`config.mk`:
```
export PLATFORM = ihp-sg13g2
export DESIGN_NAME = des_core_scheduler_flat
export DESIGN_NICKNAME = d
export VERILOG_FILES = /design/src/rtl/des_pkg.sv /design/src/rtl/des_core_scheduler_if.sv /design/src/rtl/des_rr_arbiter.sv /design/src/rtl/des_core_scheduler.sv /design/src/flat_wrapper.sv
export SDC_FILE = /design/constraint.sdc
export NUM_CORES = 1
export LEC_CHECK = 0
export BUFFER_PORTS_ARGS = -buffer_cell sg13g2_buf_2
export CAP_MARGIN = 0
export CORE_ASPECT_RATIO = 0.6
export CORE_MARGIN = 30
export CORE_UTILIZATION = 45
export DETAILED_ROUTE_END_ITERATION = 10
export PLACE_DENSITY = 0.79
export SYNTH_ARGS = -nofsm -noshare
export SYNTH_HDL_FRONTEND = slang
export SYNTH_SLANG_ARGS = --single-unit
```
`constraint.sdc`:
```
create_clock -name clk -period 1.2 [get_ports clk]
set_input_delay 0.06 -clock clk [delete_from_list [all_inputs] [get_ports clk]]
set_output_delay 0.06 -clock clk [all_outputs]
set_load 0.05 [all_outputs]
```
`src/rtl/des_pkg.sv`:
```
// rtl/des_pkg.sv - shared widths and scheduler state encoding for the DES core scheduler
package des_pkg;

    localparam int DES_BLOCK_W = 64;
    localparam int DES_KEY_W   = 64;

    typedef enum logic [2:0] {
        IDLE  = 3'd0,
        LOAD  = 3'd1,
        START = 3'd2,
        WAIT  = 3'd3,
        RESP  = 3'd4
    } sched_state_t;

endpackage

```
`src/rtl/des_core_scheduler_if.sv`:
```
// rtl/des_core_scheduler_if.sv - requester, DES core and response signals of the scheduler
interface des_core_scheduler_if #(
    parameter int NUM_REQ = 4,
    parameter int ID_W    = 2
);
    import des_pkg::*;

    logic [NUM_REQ-1:0]             req_valid;
    logic [NUM_REQ-1:0]             req_ready;
    logic [NUM_REQ*DES_BLOCK_W-1:0] req_data;
    logic [NUM_REQ*DES_KEY_W-1:0]   req_key;
    logic [NUM_REQ-1:0]             req_decrypt;
    logic                           core_start;
    logic                           core_key_rdy;
    logic                           core_data_rdy;
    logic [DES_BLOCK_W-1:0]         core_data;
    logic [DES_KEY_W-1:0]           core_key;
    logic                           core_decrypt;
    logic                           core_done;
    logic                           core_error;
    logic [DES_BLOCK_W-1:0]         core_result;
    logic                           rsp_valid;
    logic                           rsp_ready;
    logic [DES_BLOCK_W-1:0]         rsp_data;
    logic [ID_W-1:0]                rsp_id;
    logic                           rsp_error;
    logic                           busy;

    // slave = the scheduler, master = requesters + core + response consumer
    modport slave (
        input  req_valid, req_data, req_key, req_decrypt,
        input  core_done, core_error, core_result, rsp_ready,
        output req_ready, core_start, core_key_rdy, core_data_rdy,
        output core_data, core_key, core_decrypt,
        output rsp_valid, rsp_data, rsp_id, rsp_error, busy
    );

    modport master (
        output req_valid, req_data, req_key, req_decrypt,
        output core_done, core_error, core_result, rsp_ready,
        input  req_ready, core_start, core_key_rdy, core_data_rdy,
        input  core_data, core_key, core_decrypt,
        input  rsp_valid, rsp_data, rsp_id, rsp_error, busy
    );

endinterface

```
`src/rtl/des_rr_arbiter.sv`:
```
// rtl/des_rr_arbiter.sv - combinational round-robin pick starting at ptr
module des_rr_arbiter
    import des_pkg::*;
#(
    parameter int NUM_REQ = 4,
    parameter int ID_W    = 2
) (
    input  logic [NUM_REQ-1:0] req,
    input  logic [ID_W-1:0]    ptr,
    output logic [NUM_REQ-1:0] grant,
    output logic [ID_W-1:0]    grant_idx,
    output logic               grant_any
);

    logic [ID_W-1:0] idx;

    always_comb begin
        grant     = '0;
        grant_idx = '0;
        grant_any = 1'b0;
        idx       = '0;
        for (int i = 0; i < NUM_REQ; i++) begin
            idx = ID_W'((int'(ptr) + i) % NUM_REQ);
            if (!grant_any && req[idx]) begin
                grant_any  = 1'b1;
                grant[idx] = 1'b1;
                grant_idx  = idx;
            end
        end
    end

endmodule

```
`src/rtl/des_core_scheduler.sv`:
```
// rtl/des_core_scheduler.sv - round-robin sharing of one DES core; DES_SCHED_TIMEOUT_EN adds a WAIT watchdog
module des_core_scheduler
    import des_pkg::*;
#(
    parameter int NUM_REQ        = 4,
    parameter int ID_W           = 2,
    parameter int TIMEOUT_CYCLES = 200
) (
    input logic                 clk,
    input logic                 rst_n,
    des_core_scheduler_if.slave bus
);

    sched_state_t           state;
    logic [ID_W-1:0]        rr_ptr;
    logic [ID_W-1:0]        gnt_idx;
    logic [NUM_REQ-1:0]     gnt;
    logic                   gnt_any;
    logic                   timeout_hit;
    logic [DES_BLOCK_W-1:0] data_arr [NUM_REQ];
    logic [DES_KEY_W-1:0]   key_arr  [NUM_REQ];

    for (genvar i = 0; i < NUM_REQ; i++) begin : g_slice
        assign data_arr[i] = bus.req_data[i*DES_BLOCK_W +: DES_BLOCK_W];
        assign key_arr[i]  = bus.req_key[i*DES_KEY_W +: DES_KEY_W];
    end

    des_rr_arbiter #(
        .NUM_REQ (NUM_REQ),
        .ID_W    (ID_W)
    ) u_arb (
        .req       (bus.req_valid),
        .ptr       (rr_ptr),
        .grant     (gnt),
        .grant_idx (gnt_idx),
        .grant_any (gnt_any)
    );

    // Accept is combinational so the requester sees it in the same cycle its data is latched.
    assign bus.req_ready = (state == IDLE) ? gnt : '0;
    assign bus.busy      = (state != IDLE);

`ifdef DES_SCHED_TIMEOUT_EN
    logic [15:0] wait_cnt;

    assign timeout_hit = (wait_cnt == 16'(TIMEOUT_CYCLES - 1));

    always_ff @(posedge clk) begin
        if (!rst_n || state != WAIT) begin
            wait_cnt <= '0;
        end else begin
            wait_cnt <= wait_cnt + 16'd1;
        end
    end
`else
    // Watchdog compiled out: this never fires since TIMEOUT_CYCLES is a positive count.
    assign timeout_hit = (TIMEOUT_CYCLES < 0);
`endif

    always_ff @(posedge clk) begin
        if (!rst_n) begin
            state             <= IDLE;
            rr_ptr            <= '0;
            bus.core_start    <= 1'b0;
            bus.core_key_rdy  <= 1'b0;
            bus.core_data_rdy <= 1'b0;
            bus.core_data     <= '0;
            bus.core_key      <= '0;
            bus.core_decrypt  <= 1'b0;
            bus.rsp_valid     <= 1'b0;
            bus.rsp_data      <= '0;
            bus.rsp_id        <= '0;
            bus.rsp_error     <= 1'b0;
        end else begin
            bus.core_start <= 1'b0;
            case (state)
                IDLE: begin
                    if (gnt_any) begin
                        bus.core_data     <= data_arr[gnt_idx];
                        bus.core_key      <= key_arr[gnt_idx];
                        bus.core_decrypt  <= bus.req_decrypt[gnt_idx];
                        bus.rsp_id        <= gnt_idx;
                        bus.core_key_rdy  <= 1'b1;
                        bus.core_data_rdy <= 1'b1;
                        rr_ptr            <= (gnt_idx == ID_W'(NUM_REQ - 1)) ? '0 : gnt_idx + 1'b1;
                        state             <= LOAD;
                    end
                end
                LOAD: begin
                    bus.core_start <= 1'b1;
                    state          <= START;
                end
                START: state <= WAIT;
                WAIT: begin
                    // Error outranks done; the watchdog only fires when the core stayed silent.
                    if (bus.core_error || (!bus.core_done && timeout_hit)) begin
                        bus.rsp_error     <= 1'b1;
                        bus.rsp_data      <= '0;
                        bus.rsp_valid     <= 1'b1;
                        bus.core_key_rdy  <= 1'b0;
                        bus.core_data_rdy <= 1'b0;
                        state             <= RESP;
                    end else if (bus.core_done) begin
                        bus.rsp_error     <= 1'b0;
                        bus.rsp_data      <= bus.core_result;
                        bus.rsp_valid     <= 1'b1;
                        bus.core_key_rdy  <= 1'b0;
                        bus.core_data_rdy <= 1'b0;
                        state             <= RESP;
                    end
                end
                RESP: begin
                    if (bus.rsp_ready) begin
                        bus.rsp_valid <= 1'b0;
                        state         <= IDLE;
                    end
                end
                default: state <= IDLE;
            endcase
        end
    end

endmodule

```
`src/flat_wrapper.sv`:
```
// flat-port wrapper written by rule: the top's interface ports become plain ports
module des_core_scheduler_flat import des_pkg::*;
#(
    parameter int NUM_REQ        = 4,
    parameter int ID_W           = 2,
    parameter int TIMEOUT_CYCLES = 200
)
  (clk, rst_n, bus_req_valid, bus_req_data, bus_req_key, bus_req_decrypt, bus_core_done, bus_core_error, bus_core_result, bus_rsp_ready, bus_req_ready, bus_core_start, bus_core_key_rdy, bus_core_data_rdy, bus_core_data, bus_core_key, bus_core_decrypt, bus_rsp_valid, bus_rsp_data, bus_rsp_id, bus_rsp_error, bus_busy);
  des_core_scheduler_if #(.NUM_REQ(NUM_REQ), .ID_W(ID_W)) bus_i ();
  input logic clk;
  input logic rst_n;
  input wire logic [$bits(bus_i.req_valid)-1:0] bus_req_valid;
  input wire logic [$bits(bus_i.req_data)-1:0] bus_req_data;
  input wire logic [$bits(bus_i.req_key)-1:0] bus_req_key;
  input wire logic [$bits(bus_i.req_decrypt)-1:0] bus_req_decrypt;
  input wire logic [$bits(bus_i.core_done)-1:0] bus_core_done;
  input wire logic [$bits(bus_i.core_error)-1:0] bus_core_error;
  input wire logic [$bits(bus_i.core_result)-1:0] bus_core_result;
  input wire logic [$bits(bus_i.rsp_ready)-1:0] bus_rsp_ready;
  output wire logic [$bits(bus_i.req_ready)-1:0] bus_req_ready;
  output wire logic [$bits(bus_i.core_start)-1:0] bus_core_start;
  output wire logic [$bits(bus_i.core_key_rdy)-1:0] bus_core_key_rdy;
  output wire logic [$bits(bus_i.core_data_rdy)-1:0] bus_core_data_rdy;
  output wire logic [$bits(bus_i.core_data)-1:0] bus_core_data;
  output wire logic [$bits(bus_i.core_key)-1:0] bus_core_key;
  output wire logic [$bits(bus_i.core_decrypt)-1:0] bus_core_decrypt;
  output wire logic [$bits(bus_i.rsp_valid)-1:0] bus_rsp_valid;
  output wire logic [$bits(bus_i.rsp_data)-1:0] bus_rsp_data;
  output wire logic [$bits(bus_i.rsp_id)-1:0] bus_rsp_id;
  output wire logic [$bits(bus_i.rsp_error)-1:0] bus_rsp_error;
  output wire logic [$bits(bus_i.busy)-1:0] bus_busy;
  assign bus_i.req_valid = bus_req_valid;
  assign bus_i.req_data = bus_req_data;
  assign bus_i.req_key = bus_req_key;
  assign bus_i.req_decrypt = bus_req_decrypt;
  assign bus_i.core_done = bus_core_done;
  assign bus_i.core_error = bus_core_error;
  assign bus_i.core_result = bus_core_result;
  assign bus_i.rsp_ready = bus_rsp_ready;
  assign bus_req_ready = bus_i.req_ready;
  assign bus_core_start = bus_i.core_start;
  assign bus_core_key_rdy = bus_i.core_key_rdy;
  assign bus_core_data_rdy = bus_i.core_data_rdy;
  assign bus_core_data = bus_i.core_data;
  assign bus_core_key = bus_i.core_key;
  assign bus_core_decrypt = bus_i.core_decrypt;
  assign bus_rsp_valid = bus_i.rsp_valid;
  assign bus_rsp_data = bus_i.rsp_data;
  assign bus_rsp_id = bus_i.rsp_id;
  assign bus_rsp_error = bus_i.rsp_error;
  assign bus_busy = bus_i.busy;
  des_core_scheduler #(.NUM_REQ(NUM_REQ), .ID_W(ID_W), .TIMEOUT_CYCLES(TIMEOUT_CYCLES)) u_core (.clk(clk), .rst_n(rst_n), .bus(bus_i));
endmodule
```
==> flow_summary.yaml, run 1 <==
outcome:
  status: "finished, violations left"
  failed_checks: "negative setup slack"
floorplanning:
  taps: 0
  die_w_um: 379.4
  initial_core_util_pct: 45.72
  die_h_um: 251.6
  ios: 794
  rows: 50
  die_area_mm2: 0.09546
  coreArea_mm2: 0.06024
clock_network:
  cts-buffers-inserted: 31
  cts.sinks: 204
  cts_max_level: 2
  insertion_delay_ns: 0.26
  clockRootBuffer: "buf_16"
  cts_buffer_depth: 3
  clk_pin_slew_ns: 0.03
  cts_tree: "built"
synthesis:
  synth_xor_area_share_pct: 0
  yosysTopAreaCellShare_pct: 36.29
  synth_compound_area_share_pct: 8.354
  syn_inst: 1808
  yosysWarnings: 1
  synthTopCellsByCount: "213 x nand3_1, 204 x dfrbpq_1, 201 x nand2_1"
  synth.avg_cell_area_um2: 15.23
  synthTopCellsByArea: "dfrbpq_1 36%, or4_1 9.6%, nand3_1 7.0%"
  muxShareOfSynthArea_pct: 6.984
  yosysUniqueCellTypes: 36
  synth_comb_area_leader: "simple AND/OR/NAND/NOR gates"
  ys_ff_latch: 204
  syn_area_mm2: 0.02754
  synthSimpleGateAreaFrac_pct: 33.42
  ys_seq_area_share_pct: 36.29
  synth_largest_area_cell: "dfrbpq_1"
  synth_flop_cell: "dfrbpq_1"
  synth.most_common_cell: "nand3_1"
global_route:
  grt_pass1_wl_um: 186400
  track_usage_pct: 17.66
  grt_pass1_vias: 21310
  grt_max_degree: 9
  antenna_found_initial: 0
  grt_overflow: 0
flow_run:
  maxCapViolations: 0
setup_path:
  critical_path_required_ns: 1.28
  startpoint_type: "flop"
  cp-end-kind: "flop"
  crit_arrival_ns: 1.64
  critPathKind: "flop to flop"
  critPathMaxFanout: 8
timing:
  hold_viol_final: 0
  rsz0062_at_grt: "yes"
  min_period_ns: 1.556
  post-route-period-util_pct: 129.7
  tightest_slew_ns: 0.2376
  slew_headroom_pct: 90.52
  drv_fanout: 0
  finalSetupViolCount: 134
  fmax_ghz: 0.6425
  drv_slew: 0
  setup_slack_ns: -0.3564
  fin_skew_ns: 0.01015
cells_and_area:
  instances_no_fill: 3355
  drive_gt1_share_pct: 37.97
  area_growth_pct: 79.53
  num-nets-final: 3943
  antenna_cells: 0
route:
  drc: 0
  drt-total-wl_um: 145700
  drt_iter0_drc: 3392
  dr.pass1.iters: 5
  ant_nets: 0
  viasPerCell: 6.989
  num_vias: 23447
  wl_per_cell_um: 43.44
pwr:
  max-vdd-ir-drop_uv: 12540
  power_density_mw_per_mm2: 593.2
  p_leak_nw: 1334
  finalPower_w: 0.02933
placement:
  io_buffers: 793
  gp_congestion: 0.6210
  dpl.cell_count: 3019
  dp_hpwl_um: 98090
min_path:
  hp-class: "input pin to flop"
==> power breakdown <==
group | switching [W] | total, W | internal [W]
sequential | 0.000487 | 0.0110 | 0.0105
clock | 0.00244 | 0.00646 | 0.00401
combinational | 0.00584 | 0.0119 | 0.00607
==> critical path: stages, from the launching register on <==
cell	delay [ns]
dfrbpq_2	0.23
nand2_2	0.06
buf_2	0.09
a21oi_2	0.10
or3_1	0.17
buf_1	0.13
buf_8	0.09
buf_16	0.08
buf_8	0.08
nand2_1	0.09
a221oi_1	0.25
==> path summary, 6_finish.rpt <==
kind | start | to | slack [ns] | cells past startpoint
setup / recovery | u_core.rr_ptr[1] | u_core.bus.core_key[2] | -0.36 | 10
hold / removal | bus_req_key[158] | u_core.bus.core_key[30] | 0.02 | 3
setup reg to reg | u_core.rr_ptr[1] | u_core.bus.core_key[2] | -0.36 | 10
hold reg to reg | u_core.bus.rsp_data[28] | u_core.bus.rsp_data[28] | 0.30 | 2
==> layout make-up <==
type,count,area (µm²)
clock buffers,33,1497
repair buffers,1538,21830
clock inverters,1,10.89
fillers,1928,10800
tie cells,204,1481
multi-input cells,1205,13680
inverters,170,947.1
flip-flops and latches,204,10000
==> metal layers <==
metal / part of all wire, % / wire [µm] / track usage [%] / up-vias
Metal5: 0.27 / 400 / 0 / -
Metal4: 16 / 23200 / 4.530 / 77
Metal3: 36 / 51840 / 22.99 / 2523
Metal2: 48 / 70290 / 46.23 / 11261
Metal1: - / - / - / 9586
==> sequential cells by signal, indices dropped and copies added (netlist names) <==
signal                   flops
u_core.bus.core_data        64
u_core.bus.core_decrypt      1
u_core.bus.core_key         64
u_core.bus.core_key_rdy      1
u_core.bus.core_start        1
u_core.bus.rsp_data         64
u_core.bus.rsp_error         1
u_core.bus.rsp_id            2
u_core.bus.rsp_valid         1
u_core.rr_ptr                2
u_core.state                 3
==> kinds of logic (layout without fill, tap and decap cells) <==
kind of cell / Yosys count / in the layout
DFF: 204 / 204
muxes: 106 / 106
AOI/OAI and AO/OA: 235 / 235
other: 1 / 204
and+or+nand+nor: 864 / 864
buffers and inverters: 398 / 1742
==> layout by cell type (no fill, tap or decap), types with 7 or more instances in the layout <==
cell / n
nor2_1: 13
a221oi_1: 27
nand2_1: 195
and4_1: 54
nand2_2: 7
mux2_1: 104
buf_4: 33
buf_16: 146
o21ai_1: 105
buf_2: 863
a21oi_1: 61
tiehi: 204
dlygate4sd3_1: 205
nand3b_1: 64
buf_8: 165
or4_1: 182
buf_1: 159
a21oi_2: 37
dfrbpq_1: 200
inv_1: 166
nand4_1: 106
nand3_1: 213
==> timing repair <==
action                                 4_1_cts  5_1_grt
resized for setup                          320      233
hold buffers                               199        6
setup endpoints to repair                  143      185
endpoints found under the hold margin      145        6
setup buffers                               62       58
pin swaps                                  184      184
==> through the flow <==
stage                     TNS, ns  hold slack (ns)  cell area [µm²]  worst slack, ns  utilization (%)
after floorplan            -2.090           0.1723            29170          -0.1175                -
after global placement     -17.15           0.2404            38410          -0.1776            63.77
after detailed placement   -26.74           0.2433            38470          -0.6034            63.86
after CTS                  -19.57       0.00007747            46880          -0.2625            77.82
after global routing       -36.19         0.001820            49440          -0.3651            82.08
final                      -28.38          0.02280            49440          -0.3564            82.08
Note: power is estimated with default switching activity, not from simulation.
==> run 2, diff against run 1 <==
--- a/config.mk
+++ b/config.mk
@@ -9,9 +9,11 @@
 export CAP_MARGIN = 0
 export CORE_ASPECT_RATIO = 0.6
 export CORE_MARGIN = 30
-export CORE_UTILIZATION = 45
+export CORE_UTILIZATION = 50
 export DETAILED_ROUTE_END_ITERATION = 10
-export PLACE_DENSITY = 0.79
+export GPL_TIMING_DRIVEN = 0
+export PLACE_DENSITY = 0.83
+export SETUP_SLACK_MARGIN = 0.02
 export SYNTH_ARGS = -nofsm -noshare
 export SYNTH_HDL_FRONTEND = slang
 export SYNTH_SLANG_ARGS = --single-unit
==> constraint.sdc (replaced) <==
create_clock -name clk -period 1.55 [get_ports clk]
set_input_delay 0.0775 -clock clk [delete_from_list [all_inputs] [get_ports clk]]
set_output_delay 0.0775 -clock clk [all_outputs]
set_load 0.05 [all_outputs]
==> flow_summary.yaml, run 2 (synthesis gave the netlist of run 1 again) <==
global_route:
  grt_max_degree: 9
  antenna_found_initial: 0
  grt_pass1_vias: 19883
  track_usage_pct: 18.52
  grt_overflow: 0
  grt_pass1_wl_um: 178100
setup_path:
  critPathKind: "flop to output port"
  critPathMaxFanout: 4
  cpMaxStageDelayCell: "nor4_2"
  startpoint_type: "flop"
  cp-end-kind: "output port"
  crit_chain: "buf_8 -> buf_8 -> nand2_2 -> a21oi_2 -> buf_8 -> or3_1 -> buf_8 -> buf_16 -> buf_16 -> buf_16 -> nor4_2 -> buf_8"
  endpoint: "bus_req_ready[3]"
  reg2reg_from: "u_core.rr_ptr[1]"
  rr_worst_depth: 14
  ff2ff_setup_slack_ns: -0.14
  slowest_delay_ns: 0.19
  setup.worst_path.start: "u_core.rr_ptr[1]"
  crit_top_cell: "buf_8"
  r2r-end: "u_core.bus.core_data[25]"
  critical_path_required_ns: 1.47
  crit_arrival_ns: 1.62
route:
  drt_iter0_drc: 2969
  wl_per_cell_um: 43.33
  ant_nets: 0
  num_vias: 21708
  drt-total-wl_um: 138100
  viasPerCell: 6.811
  drc: 0
  dr.pass1.iters: 5
cells_and_area:
  post-route-util_pct: 83.46
  fin_area_mm2: 0.04579
  mostFrequentLayoutCell: "buf_2"
  n_fill_cell: 1931
  antenna_cells: 0
  area_growth_pct: 66.28
  drive_gt1_share_pct: 38.22
  num-nets-final: 3775
  final_cell_mix: "866 x buf_2, 213 x nand3_1, 204 x tiehi"
  top_regs: "u_core.bus.core_data x64, u_core.bus.core_key x64, u_core.bus.rsp_data x64"
timing:
  slew_headroom_pct: 88.86
  fmax_ghz: 0.5903
  setup_slack_ns: -0.1439
  drv_fanout: 0
  post-route-period-util_pct: 109.3
  min_period_ns: 1.694
  drv_slew: 0
  hold_viol_final: 0
  rsz0062_at_grt: "yes"
  tightest_slew_ns: 0.2793
  fin_skew_ns: 0.01485
  finalSetupViolCount: 97
placement:
  io_buffers: 787
  gp_congestion: 0.6365
  dpl_cell_area_mm2: 0.03766
  dp_hpwl_um: 108900
floorplanning:
  die_w_um: 363.0
  die_area_mm2: 0.08776
  coreArea_mm2: 0.05487
  initial_core_util_pct: 50.19
  ios: 794
  die_h_um: 241.8
  taps: 0
  rows: 48
clock_network:
  cts_tree: "built"
  clk_pin_slew_ns: 0.03
  cts_buffer_depth: 3
  cts.sinks: 204
  cts_max_level: 2
  cts-buffers-inserted: 31
  insertion_delay_ns: 0.27
  clockRootBuffer: "buf_16"
pwr:
  clkPwrFrac_pct: 22.7
  power_density_mw_per_mm2: 474.1
  p_sw_w: 0.006508
  intPower_w: 0.01520
  p_leak_nw: 1102
  max-vdd-ir-drop_uv: 13190
  p_seq_share_pct: 38.7
  p_comb_share_pct: 38.6
  switching_share_pct: 29.98
outcome:
  failed_checks: "negative setup slack"
  status: "finished, violations left"
min_path:
  hp-class: "input pin to flop"
flow_run:
  maxCapViolations: 0
-- run 2: final cells by class --
class | instances | area, µm² | area share, %
Buffer | 224 | 4463 | 9.747
Clock buffer | 33 | 1497 | 3.269
Clock inverter | 1 | 10.89 | 0.02377
Inverter | 170 | 945.3 | 2.064
Multi-Input combinational cell | 1205 | 13520 | 29.52
Sequential cell | 204 | 9996 | 21.83
Tie cell | 204 | 1481 | 3.233
Timing Repair Buffer | 1146 | 13880 | 30.31
-- run 2: worst min-delay path by stage --
stage / slack, ns / start / cells after the start / endpoint
floorplan: 0.19 / bus_req_key[37] / 2 / u_core.bus.core_key[37]
global route: 0.004 / bus_core_result[46] / 3 / u_core.bus.rsp_data[46]
global placement: 0.26 / bus_req_data[34] / 3 / u_core.bus.core_data[34]
detailed placement: 0.26 / bus_req_key[63] / 3 / u_core.bus.core_key[63]
CTS: 0.0001 / bus_core_result[19] / 3 / u_core.bus.rsp_data[19]
finish: 0.03 / bus_core_result[46] / 3 / u_core.bus.rsp_data[46]
-- run 2: critical path: cells and delay by family (launching register included) --
| kind | cells | cell delay, ns |
|---|---|---|
| simple gates | 3 | 0.40 |
| buf+inv | 8 | 0.70 |
| flops | 1 | 0.18 |
| compound gates | 1 | 0.08 |
-- run 2: through the flow --
step                worst slack (ns)  setup TNS [ns]  power (W)  instances  hold WS, ns
detailed placement           -0.9849         -102.55    0.01465       3004       0.2632
global route                 -0.2384          -12.57    0.02217       3187     0.004016
finish                       -0.1439          -3.585    0.02171       3187      0.02630
floorplan                     0.2150               0    0.01211       2011       0.1898
global placement             0.09053               0    0.01414       2798       0.2615
CTS                          -0.2094          -2.886    0.02046       3145    0.0001159
-- run 2: what timing repair did --
| action | 4_1_cts | 5_1_grt |
|---|---|---|
| hold endpoints to repair | 71 | 2 |
| endpoints found under the setup margin | 150 | 187 |
| setup buffers | 37 | 46 |
| hold buffers | 71 | 2 |
| resized for setup | 363 | 245 |
| pin swaps | 44 | 106 |
-- run 2: power groups by stage --
stage | clock, W | sequential, W | combinational [W]
final | 0.00493 | 0.00841 | 0.00838
after detailed placement | 0 | 0.00843 | 0.00621
after CTS | 0.00485 | 0.00838 | 0.00722
after floorplan | 0 | 0.00950 | 0.00261
after global placement | 0 | 0.00840 | 0.00574
after global routing | 0.00506 | 0.00844 | 0.00867
-- run 2: metal layers --
layer	track usage [%]	part of all wire [%]	wire length, µm
Metal2	45.73	48	65760
Metal3	26.93	39	53700
Metal4	3.690	13	17650
Metal5	0.1544	0.71	975
